==> src/rtl/call_sequencer.sv <==
// Subroutine call/return sequencer: pushes the return PC onto a descending stack,
// fetches the two-byte target (or pops the saved PC) and steers the PC cache unit.
module call_sequencer (
    input  logic       clk,
    input  logic       reset,
    input  logic       call_req,
    input  logic       ret_req,
    input  logic [7:0] target_addr,
    input  logic       dec_cache_write,
    output logic       busy,
    output logic       done,
    output logic       fault,
    output logic       cache_write,
    output logic       loader_select,
    output logic [7:0] mem_addr,
    output logic       mem_read,
    output logic       mem_write,
    output logic       pc_load,
    output logic [7:0] sp
);

    localparam logic [7:0] SP_INIT     = 8'd255;
    localparam logic [7:0] SP_MIN      = 8'd192;
    localparam logic [7:0] SP_CALL_MIN = SP_MIN + 8'd1;   // a push needs two free bytes
    localparam logic [7:0] SP_RET_MAX  = SP_INIT - 8'd2;  // a pop needs two stacked bytes

    typedef enum logic [2:0] {IDLE, PUSH_HI, PUSH_LO, RD0, RD1, LOAD} state_t;

    state_t     state_q, state_d;
    logic [7:0] sp_q, sp_d;
    logic [7:0] addr_q, addr_d;
    logic       fault_q, fault_d;
    logic       is_ret_q, is_ret_d;

    // NOTE: state registers use non-blocking assignments and reset asynchronously.
    always_ff @(posedge clk or negedge reset) begin
        if (!reset) begin
            state_q  <= IDLE;
            sp_q     <= SP_INIT;
            addr_q   <= 8'd0;
            fault_q  <= 1'b0;
            is_ret_q <= 1'b0;
        end else begin
            state_q  <= state_d;
            sp_q     <= sp_d;
            addr_q   <= addr_d;
            fault_q  <= fault_d;
            is_ret_q <= is_ret_d;
        end
    end

    // NOTE: every output and next-state value gets a default first so no latch is inferred.
    always_comb begin
        state_d       = state_q;
        sp_d          = sp_q;
        addr_d        = addr_q;
        fault_d       = fault_q;
        is_ret_d      = is_ret_q;
        busy          = 1'b1;
        done          = 1'b0;
        cache_write   = 1'b0;
        loader_select = 1'b1;
        mem_addr      = 8'd0;
        mem_read      = 1'b0;
        mem_write     = 1'b0;
        pc_load       = 1'b0;

        case (state_q)
            IDLE: begin
                busy        = 1'b0;
                cache_write = dec_cache_write;
                if (!fault_q) begin
                    if (call_req) begin
                        if (sp_q < SP_CALL_MIN) begin
                            fault_d = 1'b1;
                        end else begin
                            cache_write = 1'b1;
                            addr_d      = target_addr;
                            is_ret_d    = 1'b0;
                            state_d     = PUSH_HI;
                        end
                    end else if (ret_req) begin
                        if (sp_q > SP_RET_MAX) begin
                            fault_d = 1'b1;
                        end else begin
                            addr_d   = sp_q + 8'd1;
                            is_ret_d = 1'b1;
                            state_d  = RD0;
                        end
                    end
                end
            end
            PUSH_HI: begin
                mem_write     = 1'b1;
                mem_addr      = sp_q;
                loader_select = 1'b0;
                sp_d          = sp_q - 8'd1;
                state_d       = PUSH_LO;
            end
            PUSH_LO: begin
                mem_write = 1'b1;
                mem_addr  = sp_q;
                sp_d      = sp_q - 8'd1;
                state_d   = RD0;
            end
            RD0: begin
                mem_read = 1'b1;
                mem_addr = addr_q;
                state_d  = RD1;
            end
            RD1: begin
                // Upper register captures the byte read at addr while addr+1 is requested.
                mem_read      = 1'b1;
                mem_addr      = addr_q + 8'd1;
                loader_select = 1'b0;
                state_d       = LOAD;
            end
            LOAD: begin
                pc_load = 1'b1;
                done    = 1'b1;
                if (is_ret_q) sp_d = sp_q + 8'd2;
                state_d = IDLE;
            end
            default: state_d = IDLE;
        endcase

        // Decoder write requests must not reach the cache unit while held in reset.
        if (!reset) cache_write = 1'b0;
    end

    assign fault = fault_q;
    assign sp    = sp_q;

endmodule

==> config.mk <==
export PLATFORM = ihp-sg13g2
export DESIGN_NAME = call_sequencer
export DESIGN_NICKNAME = d
export VERILOG_FILES = /design/src/rtl/call_sequencer.sv
export SDC_FILE = /design/constraint.sdc
export NUM_CORES = 1
export LEC_CHECK = 0
export BUFFER_PORTS_ARGS = -buffer_cell sg13g2_buf_4
export CORE_MARGIN = 35
export CORE_UTILIZATION = 40
export CTS_CLUSTER_SIZE = 4
export DETAILED_ROUTE_END_ITERATION = 16
export GPL_TIMING_DRIVEN = 1
export PLACE_DENSITY = 0.63
export SETUP_SLACK_MARGIN = 0.15
export SLEW_MARGIN = 15
export SYNTH_ARGS = -nofsm -noshare
export SYNTH_HDL_FRONTEND = slang
export SYNTH_SLANG_ARGS = --single-unit
==> constraint.sdc <==
create_clock -name clk -period 1.7 [get_ports clk]
set_clock_uncertainty 0.05 [all_clocks]
set_input_delay 0.17 -clock clk [delete_from_list [all_inputs] [get_ports clk]]
set_output_delay 0.17 -clock clk [all_outputs]
set_load 0.02 [all_outputs]
---- Word level (Yosys, flattened, before mapping) ----
Index checks and enable logic that the tools add are counted.
word-level totals
  register bits after elaboration ......... 21
  input bits .............................. 13
  output and inout bits ................... 24
  logic and storage cells ................. 65
cells by class
  add/subtract/negate cells ............... 4
  order comparisons ....................... 2
  equality and inequality tests ........... 12
  multiplexer cells ....................... 32
  bitwise operators ....................... 1
  reductions and logical operators ........ 9
operator list
  operator                                               count
  two-way mux 8 bit                                      5
  case mux 8 bit (3 select lines)                        1
  two-way mux 1 bit                                      19
  adder 8 x 1 -> 8 bit (second input constant)           2
  case mux 8 bit (2 select lines)                        1
  two-way mux 3 bit                                      5
  case mux 3 bit (5 select lines)                        1
  != test 3 bit (second input constant)                  3
  adder 8 x 2 -> 8 bit (second input constant)           1
  greater-than comparator 8 bit (second input constant)  1
  less-than comparator 8 bit (second input constant)     1
  != test 2 bit (second input constant)                  4
  subtractor 8 x 1 -> 8 bit (second input constant)      1
  equality test 3 x 2 -> 1 bit (second input constant)   2
  equality test 3 bit (second input constant)            2
  OR reduction 2 bit                                     3
  AND reduction 5 bit                                    1
  AND reduction 4 bit                                    1
  nonzero test 2 bit                                     2
  equality test 3 x 1 -> 1 bit (second input constant)   1
  logical NOT 3 bit                                      1
  AND reduction 2 bit                                    1
  inverter 1 bit                                         1

---- Logic depth before layout (Yosys ltp) ----
Gate-level depths: netlist of the first run.
  depth after elaboration ................. 6
  mapped depth ............................ 7

---- Worst setup path before layout of the first run ----
Ideal clock, no wire load.
  path kind ............................... register to register
  start point ............................. reg sp_q[1], in the netlist sp[1]
  end point ............................... reg addr_q[0]
  data arrival time ....................... 1.056 ns
  required time ........................... 1.532 ns
  path slack .............................. 0.476 ns
  cell stages (with the launch flop) ...... 8
  buffers on the path ..................... 2
  period minus slack after synthesis ...... 1.224 ns
  cells stage by stage .................... dfrbpq_1 > buf_8 > or4_1 > or3_1 > a22oi_1 > nor2_1 > buf_4 > mux2_1
between the ends
  word-level cells in the longest chain between the ends .. 3
ends and longest elaborated chain
  element                                                                             RTL line  source
  from (decl)                                                                         30        logic [7:0] sp_q, sp_d;
  from (signal assigned)                                                              45        sp_q <= sp_d;
  less-than comparator 8 bit / greater-than comparator 8 bit (equally long branches)  74, 83
  != test 2 bit (no line)                                                             n/a
  AND reduction 5 bit (no line) *                                                     n/a
  to (signal assigned)                                                                46        addr_q <= addr_d;
  to (decl)                                                                           31        logic [7:0] addr_q, addr_d;
Mark *: on every way between the ends. The rest lies on a longest branch, timed or not.
A chain may end at the register's enable or synchronous reset.

---- Worst setup path after layout of the first run ----
  start point ............................. reg addr_q[2]
  end point ............................... out mem_addr[7]
between the ends
  word-level cells in the longest chain between the ends .. 2
ends and longest elaborated chain
  element                          RTL line  source
  adder 8 x 1 -> 8 bit             114       mem_addr = addr_q + 8'd1;
  case mux 8 bit (3 select lines)  68        case (state_q)
  to (decl)                        15        output logic [7:0] mem_addr,
Every way passes these cells.

==> results of run 1 <==
==> layout make-up <==
type                       instances  area [um^2]
inverter                          15         81.6
clock buffer                       5         72.6
clock inverter                     3         16.3
fill                             405         3230
timing repair buffer              52          650
sequential                        21         1030
multi-input combinational        148         1550
==> synthesized netlist by cell type <==
cell | n | area (um^2)
buf_4 | 2 | 29.0
a22oi_1 | 3 | 32.5
a21oi_1 | 17 | 154
nand3_1 | 3 | 27.2
or4_1 | 2 | 29.0
nor4_1 | 1 | 10.9
o21ai_1 | 18 | 163
dfrbpq_1 | 21 | 1030
buf_8 | 2 | 47.2
nand4_1 | 3 | 32.7
nor3_2 | 1 | 16.3
or2_1 | 3 | 27.2
nor2b_1 | 3 | 27.2
or3_1 | 2 | 25.4
nand2_1 | 15 | 109
and3_1 | 1 | 12.7
xnor2_1 | 19 | 276
and2_1 | 6 | 54.4
xor2_1 | 3 | 43.5
mux2_1 | 9 | 163
nand2b_1 | 7 | 63.5
inv_1 | 15 | 81.6
nor2_2 | 1 | 10.9
buf_1 | 10 | 72.6
a21o_1 | 5 | 63.5
and4_1 | 1 | 14.5
nor2_1 | 17 | 123
nor3_1 | 8 | 72.6
==> routing by layer <==
| metal | vias to the layer above | part of all wire | track usage |
|---|---|---|---|
| Metal1 | 767 | - | - |
| Metal2 | 586 | 0.52 | 0.0813 |
| Metal3 | 7 | 0.48 | 0.0578 |
| Metal4 | 0 | 0.0060 | 0 |
| Metal5 | - | 0 | 0 |
==> state kept, by name, summed over array words and instances, names as in the netlist <==
name	cells
addr_q	8
sp	8
state_q	3
fault	1
is_ret_q	1
==> stage by stage <==
stage	worst slack, ns	hold WS (ns)	total power [mW]	cell area, um^2
finish	0.266	0.188	3.08	3400
global route	0.157	0.202	3.33	3400
CTS	0.157	0.190	3.13	3390
detailed placement	0.281	0.262	2.90	3300
global placement	0.314	0.259	2.90	3300
floorplan	0.476	0.217	2.26	2810
==> where the power goes <==
group / internal [mW] / switching, mW
clock: 0.114 / 0.114
sequential: 1.00 / 0.190
combinational: 0.793 / 0.868
==> worst reg2reg max path: cells and delay by family, from the launching register on <==
| family | cells | stage delay, ns |
|---|---|---|
| buffers and inverters | 1 | 0.18 |
| multiplexers | 1 | 0.17 |
| flip-flops | 1 | 0.24 |
| AO/OA/AOI/OAI | 1 | 0.11 |
| AND/OR/NAND/NOR | 3 | 0.56 |
==> worst paths after layout <==
path / to / start / slack (ns) / depth (start not counted)
setup / recovery: mem_addr[7] / addr_q[2] / 0.27 / 6
hold / removal: fault / call_req / 0.19 / 4
setup reg to reg: addr_q[1] / sp[2] / 0.27 / 6
hold reg to reg: fault / fault / 0.27 / 1
max in group asynchronous: addr_q[4] / reset / 0.99 / 3
min in group asynchronous: sp[7] / reset / 0.34 / 2
==> kinds of logic (layout without fill, tap and decap cells) <==
kind of cell | count (synthesis) | after routing
DFF | 21 | 21
AOI/OAI and AO/OA | 43 | 43
xor gates and xnor gates | 22 | 22
buffers and inverters | 29 | 75
and+or+nand+nor | 74 | 74
muxes | 9 | 9
==> results.sh, run 1 <==
export IMPL_status="complete, no violations"
export IMPL_end_kind="output port"
export IMPL_grt_pass1_vias=1484
export IMPL_finalHoldViolCount=0
export IMPL_layout_commonest_cell="buf_4"
export IMPL_gr_total_overflow=0
export IMPL_final_core_util=0.513
export IMPL_cap_violations=0
export IMPL_gp_congestion=0.475
export IMPL_path_delay_family="simple AND/OR/NAND/NOR gates"
export IMPL_drv_fanout=0
export IMPL_clk_latency_ns=0.19
export IMPL_initial_utilization=0.424
export IMPL_cts_buffer_depth=2
export IMPL_synth_compound_area_frac=0.147
export IMPL_layout_cells_non_filler=244
export IMPL_slowest_delay_ns=0.23
export IMPL_drive_gt1_frac=0.193
export IMPL_fp_dieW_um=154
export IMPL_cts_setup_buffers=0
export IMPL_fin_setup_tns_ns=0
export IMPL_num_rows=21
export IMPL_wl_metal2_um=3020
export IMPL_seq_area_frac_synth=0.366
export IMPL_max_slew_margin_rel=0.845
export IMPL_critPathBufInv=1
export IMPL_synthXorXnorAreaFrac=0.114
export IMPL_detail_route_vias_per_cell=5.57
export IMPL_dr_pass1_iters=4
export IMPL_hpwl_um=4870
export IMPL_grt_use_total=0.0342
export IMPL_synth_area_mux_share=0.0581
export IMPL_synth_nets=211
export IMPL_place_inst=236
export IMPL_power_density_nw_per_um2=905
export IMPL_ys_warn_count=1
export IMPL_cp_start_kind="register"
export IMPL_ys_ff_latch=21
export IMPL_io_pins=37
export IMPL_n_tap_cell=0
export IMPL_leakage_nw=218
export IMPL_ir_drop_v=0.00537
export IMPL_area_delta_synth_final_pct=21.0
export IMPL_core_area_um2=6630
export IMPL_grt_max_degree=9
export IMPL_cts_hold_buf=0
export IMPL_drc=0
export IMPL_setup_viol_count_final=0
export IMPL_nets=256
export IMPL_netlist_area_um2=2810
export IMPL_cts_root_buf="buf_4"
export IMPL_avgSynthCellArea_um2=14.2
export IMPL_fmax_mhz=697
export IMPL_wl_um=5840
export IMPL_slew_violations=0
export IMPL_ys_types=28
export IMPL_synth_simple_area_share=0.234
export IMPL_final_antenna_net_count=0
export IMPL_crit_chain="nand4_1 > nor2_1 > nand3_1 > xnor2_1 > a21o_1 > buf_4"
export IMPL_fin_crit_ns=1.43
export IMPL_cts_resized=0
export IMPL_fp_dieArea_um2=23700
export IMPL_synth_comb_area_leader="simple AND/OR/NAND/NOR gates"
export IMPL_critical_path_slowest_cell="dfrbpq_1"
export IMPL_clk_pin_slew_ns=0.05
export IMPL_wl_metal3_um=2790
export IMPL_n_antenna_cell=0
export IMPL_tightestPinTransition_ns=0.388
export IMPL_min_path_type="input pin to register"
export IMPL_grt_pass1_wl_um=9090
export IMPL_layout_common_cells="42 x buf_4, 20 x dfrbpq_1, 19 x xnor2_1"
export IMPL_io_buffers=36
export IMPL_cp_max_fo=5
export IMPL_die_y_um=154
export IMPL_critPathRequiredTime_ns=1.48
export IMPL_period_share=0.844
export IMPL_cts_sinks=21
export IMPL_cp_arrival_ns=1.21
export IMPL_grt_setup_unrepaired="no"
export IMPL_cts_tree="built"
export IMPL_vias=1360
export IMPL_cts_made_buffers=5
export IMPL_metal4_length_um=35
export IMPL_critical_path_class="register to output port"
export IMPL_wl_per_cell_um=23.9
export IMPL_drt_initial_drc_count=58
export IMPL_synthCells=198
export IMPL_antenna_found_initial=0
export IMPL_cts_htree_levels=2
Note: power is estimated with default switching activity, not from simulation.
==> inputs of run 2 (changes only) <==
Settings changed: ABC_AREA set to 1, PLACE_DENSITY 0.63 to 0.66.
Clock period 1.7 ns to 1.3 ns, I/O delays scaled along.
==> run 2 against run 1 <==
  * Die area down 1.2%
  * Routed wire length up 19%
  * Worst setup slack worse by 0.23 ns
  * Worst hold slack worse by 0.079 ns
  * Area after synthesis down 2.1%
  * Non-clock buffer count up 34
  * Critical path type unchanged
  * Critical endpoint is now mem_addr[6]
  * Largest cell class unchanged
==> results.sh, run 2 <==
export IMPL_status="complete, no violations"
export IMPL_power_density_nw_per_um2=1170
export IMPL_antenna_found_initial=0
export IMPL_busiest_layer="Metal2"
export IMPL_multi_input_area_um2=1600
export IMPL_initial_utilization=0.420
export IMPL_wl_metal3_um=2750
export IMPL_wl_per_cell_um=22.5
export IMPL_avgSynthCellArea_um2=12.5
export IMPL_synthFlopType="dfrbpq_1"
export IMPL_netlist_area_um2=2750
export IMPL_detail_route_vias_per_cell=5.29
export IMPL_drv_fanout=0
export IMPL_hpwl_um=5430
export IMPL_cts_sinks=21
export IMPL_wl_um=6960
export IMPL_core_area_um2=6550
export IMPL_reg2reg_slack_ns=0.12
export IMPL_power_mw=4.60
export IMPL_leakage_nw=191
export IMPL_critPathBufInv=1
export IMPL_ys_ff_latch=21
export IMPL_cp_start_kind="register"
export IMPL_synth_area_leader_cell="dfrbpq_1"
export IMPL_r2r_start="state_q[0]"
export IMPL_grt_setup_unrepaired="yes"
export IMPL_grt_max_degree=9
export IMPL_fmax_mhz=792
export IMPL_ys_top_cells_by_count="58 x nand2_1, 23 x inv_1, 21 x dfrbpq_1, 21 x o21ai_1, 16 x nor2_1"
export IMPL_timing_critical_path_mode_cell="nand3_1"
export IMPL_critical_path_class="register to output port"
export IMPL_grt_metal2_usage=0.0971
export IMPL_gp_congestion=0.497
export IMPL_end_kind="output port"
export IMPL_register_area_um2=1050
export IMPL_startpoint="addr_q[0]"
export IMPL_gr_total_overflow=0
export IMPL_grt_pass1_wl_um=10200
export IMPL_fill_cells=363
export IMPL_cts_tree="built"
export IMPL_slowest_delay_ns=0.19
export IMPL_critical_path_slowest_cell="dfrbpq_2"
export IMPL_nets=322
export IMPL_final_core_util=0.600
export IMPL_ys_warn_count=1
export IMPL_fp_dieArea_um2=23400
export IMPL_period_share=0.972
export IMPL_finalHoldViolCount=0
export IMPL_cp_arrival_ns=1.08
export IMPL_final_antenna_net_count=0
export IMPL_ys_types=23
export IMPL_path_delay_family="simple AND/OR/NAND/NOR gates"
export IMPL_dr_pass1_iters=4
export IMPL_grt_use_total=0.0379
export IMPL_die_y_um=153
export IMPL_metal4_length_um=189
export IMPL_synth_top_cell_area_share=0.374
export IMPL_num_rows=21
export IMPL_drt_initial_drc_count=69
export IMPL_crit_chain="nand3_1 > nor2_2 > nand3_1 > nor2_1 > nor2b_1 > o21ai_1 > nand2_1 > buf_4"
export IMPL_fp_dieW_um=153
export IMPL_grtUsagemetal3=0.0582
export IMPL_layout_commonest_cell="nand2_1"
export IMPL_max_slew_margin_rel=0.908
export IMPL_synth_nets=233
export IMPL_grt_util_metal4=0
export IMPL_io_buffers=36
export IMPL_drive_gt1_frac=0.377
export IMPL_synthCells=220
export IMPL_drc=0
export IMPL_critPathRequiredTime_ns=1.12
export IMPL_clk_latency_ns=0.19
export IMPL_io_pins=37
export IMPL_r2r_end="sp[4]"
export IMPL_cp_depth=8
export IMPL_vias=1640
export IMPL_cts_root_buf="buf_4"
export IMPL_cp_max_fo=3
export IMPL_grt_pass1_vias=1605
export IMPL_clk_pin_slew_ns=0.04
export IMPL_fin_crit_ns=1.26
export IMPL_hold_worst_slack_ns=0.109
export IMPL_yosysMostFrequentCell="nand2_1"
export IMPL_seq_area_frac_synth=0.374
export IMPL_slew_violations=0
export IMPL_tightestPinTransition_ns=0.232
export IMPL_n_tap_cell=0
export IMPL_wl_metal2_um=4020
export IMPL_cts_buffer_depth=2
export IMPL_synthTopCellsByArea="dfrbpq_1 37%, nand2_1 15%, o21ai_1 6.9%"
export IMPL_cts_htree_levels=2
export IMPL_area_delta_synth_final_pct=43.0
export IMPL_n_antenna_cell=0
export IMPL_setup_viol_count_final=0
export IMPL_ir_drop_v=0.0122
export IMPL_cap_violations=0
export IMPL_min_path_type="input pin to async pin"
export IMPL_reg2reg_depth=8
export IMPL_layout_common_cells="44 x nand2_1, 38 x buf_4, 33 x buf_1"
export IMPL_cts_made_buffers=5
[run 2: changes by cell type in the layout (fill, tap and decap cells not counted), moves of 9 or more]
cell | previous run | this run
dfrbpq_1 | 20 | 11
mux2_1 | 9 | 0
nand2_1 | 15 | 44
dfrbpq_2 | 1 | 10
buf_1 | 13 | 33
nand3_1 | 3 | 14
xnor2_1 | 19 | 10
nand2_2 | 0 | 25
buf_2 | 2 | 12
[run 2: cell families after synthesis]
group | Yosys count | synth area share
AO/OA/AOI/OAI | 36 | 0.121
XOR/XNOR | 10 | 0.0527
buffers and inverters | 31 | 0.0824
AND/OR/NAND/NOR | 122 | 0.370
flip-flops | 21 | 0.374
[run 2: where the power goes]
| group | switching (mW) | total, mW | internal, mW |
|---|---|---|---|
| sequential | 0.224 | 1.57 | 1.35 |
| combinational | 1.42 | 2.73 | 1.32 |
| clock | 0.147 | 0.296 | 0.149 |
| total | 1.79 | 4.60 | 2.81 |
[run 2: worst max-delay path by stage]
stage                  endpoint  slack, ns
floorplan           mem_addr[7]       0.22
global placement    mem_addr[6]       0.13
detailed placement  mem_addr[6]       0.10
CTS                 mem_addr[6]       0.02
global route        mem_addr[6]      -0.08
finish              mem_addr[6]       0.04
[run 2: layout make-up]
cell class / count / area share
Timing Repair Buffer: 86 / 0.258
Sequential cell: 21 / 0.266
Clock buffer: 5 / 0.0184
Clock inverter: 3 / 0.00415
Inverter: 27 / 0.0461
Multi-Input combinational cell: 168 / 0.407
[run 2: per-stage QoR]
step / instances / setup TNS, ns / setup slack (ns) / area, um^2
after floorplan: 220 / 0 / 0.223 / 2750
after CTS: 295 / 0 / 0.0227 / 3680
after detailed placement: 270 / 0 / 0.104 / 3380
final: 310 / 0 / 0.0367 / 3940
after global placement: 270 / 0 / 0.127 / 3380
after global routing: 310 / -0.133 / -0.0790 / 3940
[run 2: repair_timing]
item	CTS	global route
hold buffers	0	0
setup endpoints to repair	10	24
pin swaps	12	18
resized for setup	28	34
setup buffers	17	15
[run 2: worst reg2reg max path, stage delays in order (launching register included)]
cell	delay, ns
dfrbpq_2	0.21
nor2_2	0.08
nand2_2	0.07
buf_1	0.08
buf_1	0.07
a22oi_1	0.17
nand2_2	0.11
o21ai_1	0.14
nand2b_1	0.08
[run 2: layer usage]
layer	share of wire	vias to the layer above
Metal1	-	904
Metal2	0.58	699
Metal3	0.40	37
Metal4	0.027	0
Metal5	0	-
==> inputs of run 3 (changes only) <==
Settings changed: CORE_ASPECT_RATIO set to 0.8.
==> run 3 against run 2 <==
  * Total power increased by 2.4%
  * Sequential cell count unchanged
  * Worst hold slack got worse by 0.027 ns
  * First-iteration DRC count increased by 12%
  * Clock-buffer cell count unchanged
  * Non-clock buffer count decreased by 1
  * Combinational power increased by 4%
  * Core utilization increased by 3.0 points
  * Cell count decreased by 0.32%
  * Clock power increased by 2%
  * Global-route usage increased by 0.19 points
  * Critical path type unchanged
==> results.sh, run 3 (synthesis gave the netlist of run 2 again) <==
export IMPL_power_density_nw_per_um2=1180
export IMPL_grt_pass1_wl_um=10600
export IMPL_n_antenna_cell=0
export IMPL_critPathRequiredTime_ns=1.12
export IMPL_layout_common_cells="47 x nand2_1, 39 x buf_4, 32 x buf_1"
export IMPL_power_mw=4.71
export IMPL_dr_pass1_iters=4
export IMPL_grt_pass1_vias=1653
export IMPL_leakage_nw=170
export IMPL_layout_commonest_cell="nand2_1"
export IMPL_detail_route_vias_per_cell=5.50
export IMPL_cap_violations=0
export IMPL_cts_root_buf="buf_4"
export IMPL_place_ws_ns=0.0852
export IMPL_reg2reg_depth=8
export IMPL_fin_ws_ns=0.0546
export IMPL_cts_buffer_depth=2
export IMPL_switching_share=0.391
export IMPL_min_path_type="input pin to async pin"
export IMPL_tightestPinTransition_ns=0.220
export IMPL_cp_max_fo=3
export IMPL_clk_latency_ns=0.20
export IMPL_cts_made_buffers=5
export IMPL_cp_arrival_ns=1.07
export IMPL_ir_drop_v=0.0162
export IMPL_wl_per_cell_um=23.4
export IMPL_intPower_mw=2.87
export IMPL_fmax_mhz=803
export IMPL_initial_utilization=0.437
export IMPL_fill_cells=362
export IMPL_grt_max_degree=9
export IMPL_power_frac_seq=0.333
export IMPL_finalHoldViolCount=0
export IMPL_n_tap_cell=0
export IMPL_fin_crit_ns=1.25
export IMPL_max_slew_margin_rel=0.912
export IMPL_grt_setup_unrepaired="yes"
export IMPL_wl_um=7240
export IMPL_cts_htree_levels=2
export IMPL_critical_path_class="register to output port"
export IMPL_gr_total_overflow=0
export IMPL_antenna_found_initial=0
export IMPL_drc=0
export IMPL_drt_initial_drc_count=77
export IMPL_final_antenna_net_count=0
export IMPL_cts_tree="built"
export IMPL_vias=1700
export IMPL_drive_gt1_frac=0.375
export IMPL_num_rows=18
export IMPL_fp_dieW_um=163
export IMPL_grt_use_total=0.0397
export IMPL_cp_start_kind="register"
export IMPL_period_share=0.958
export IMPL_register_area_um2=1050
export IMPL_setup_viol_count_final=0
export IMPL_gp_congestion=0.503
export IMPL_area_delta_synth_final_pct=44.5
export IMPL_io_buffers=36
export IMPL_clk_pin_slew_ns=0.05
export IMPL_drv_fanout=0
export IMPL_slew_violations=0
export IMPL_cts_sinks=21
export IMPL_die_y_um=144
export IMPL_multi_input_area_um2=1600
export IMPL_p_clk_frac=0.064
export IMPL_hpwl_um=5510
export IMPL_p_comb_frac=0.603
export IMPL_io_pins=37
export IMPL_status="complete, no violations"
export IMPL_fp_dieArea_um2=23500
export IMPL_end_kind="output port"
export IMPL_p_switching_mw=1.84
export IMPL_core_area_um2=6300
export IMPL_nets=321
==> run 3: changes by cell type in the layout (fill, tap and decap cells not counted), sizes merged <==
cell,before,now
buf,91,90
==> run 3: critical path: stages, from the launching register on <==
cell	delay [ns]
dfrbpq_2	0.19
nand3_1	0.12
nor2_2	0.08
nand3_1	0.09
buf_4	0.10
nor2_2	0.06
nor2b_2	0.04
o21ai_1	0.04
nand2_1	0.06
buf_4	0.09
==> run 3: routing by layer <==
layer	up-vias	global-route usage	wire length, um
Metal1	895	-	-
Metal2	749	0.0919	3700
Metal3	56	0.0689	3230
Metal4	0	0	311
Metal5	-	0	0
==> run 3: final timing paths <==
path                                 from           to  slack, ns
max in group asynchronous           reset    addr_q[3]       0.68
min reg2reg                     addr_q[3]    addr_q[3]       0.26
max reg2reg                    state_q[0]        sp[4]       0.12
min                                 reset        sp[7]       0.08
min in group clk           target_addr[1]    addr_q[1]       0.11
max                             addr_q[0]  mem_addr[6]       0.05
==> run 3: power groups by stage <==
stage                     Combinational [mW]  Clock (mW)  Sequential [mW]
after global routing                    3.08       0.331             1.60
after global placement                  2.17           0             1.55
after CTS                               2.46       0.308             1.55
after floorplan                         1.30           0             1.51
final                                   2.84       0.303             1.57
after detailed placement                2.17           0             1.55
==> run 3: repair_timing <==
item,4_1_cts,5_1_grt
resized for setup,32,32
hold buffers,0,0
pin swaps,11,21
setup buffers,17,15
endpoints found under the setup margin,18,23
==> run 3: cell type report <==
cell class              instances  share of cell area
clock inverters                 3             0.00411
clock buffers                   5              0.0182
inverters                      27              0.0470
flip-flops and latches         21               0.263
multi-input cells             168               0.403
repair buffers                 85               0.264
==> run 3: stage by stage <==
stage / TNS (ns) / cell area, um^2 / util / std cells / hold slack (ns)
final: 0 / 3980 / 0.631 / 309 / 0.0817
after global routing: -0.0539 / 3980 / 0.631 / 309 / 0.0698
after global placement: 0 / 3350 / 0.531 / 269 / 0.232
after floorplan: 0 / 2750 / - / 220 / 0.177
after detailed placement: 0 / 3350 / 0.531 / 269 / 0.244
after CTS: 0 / 3680 / 0.584 / 294 / 0.0751
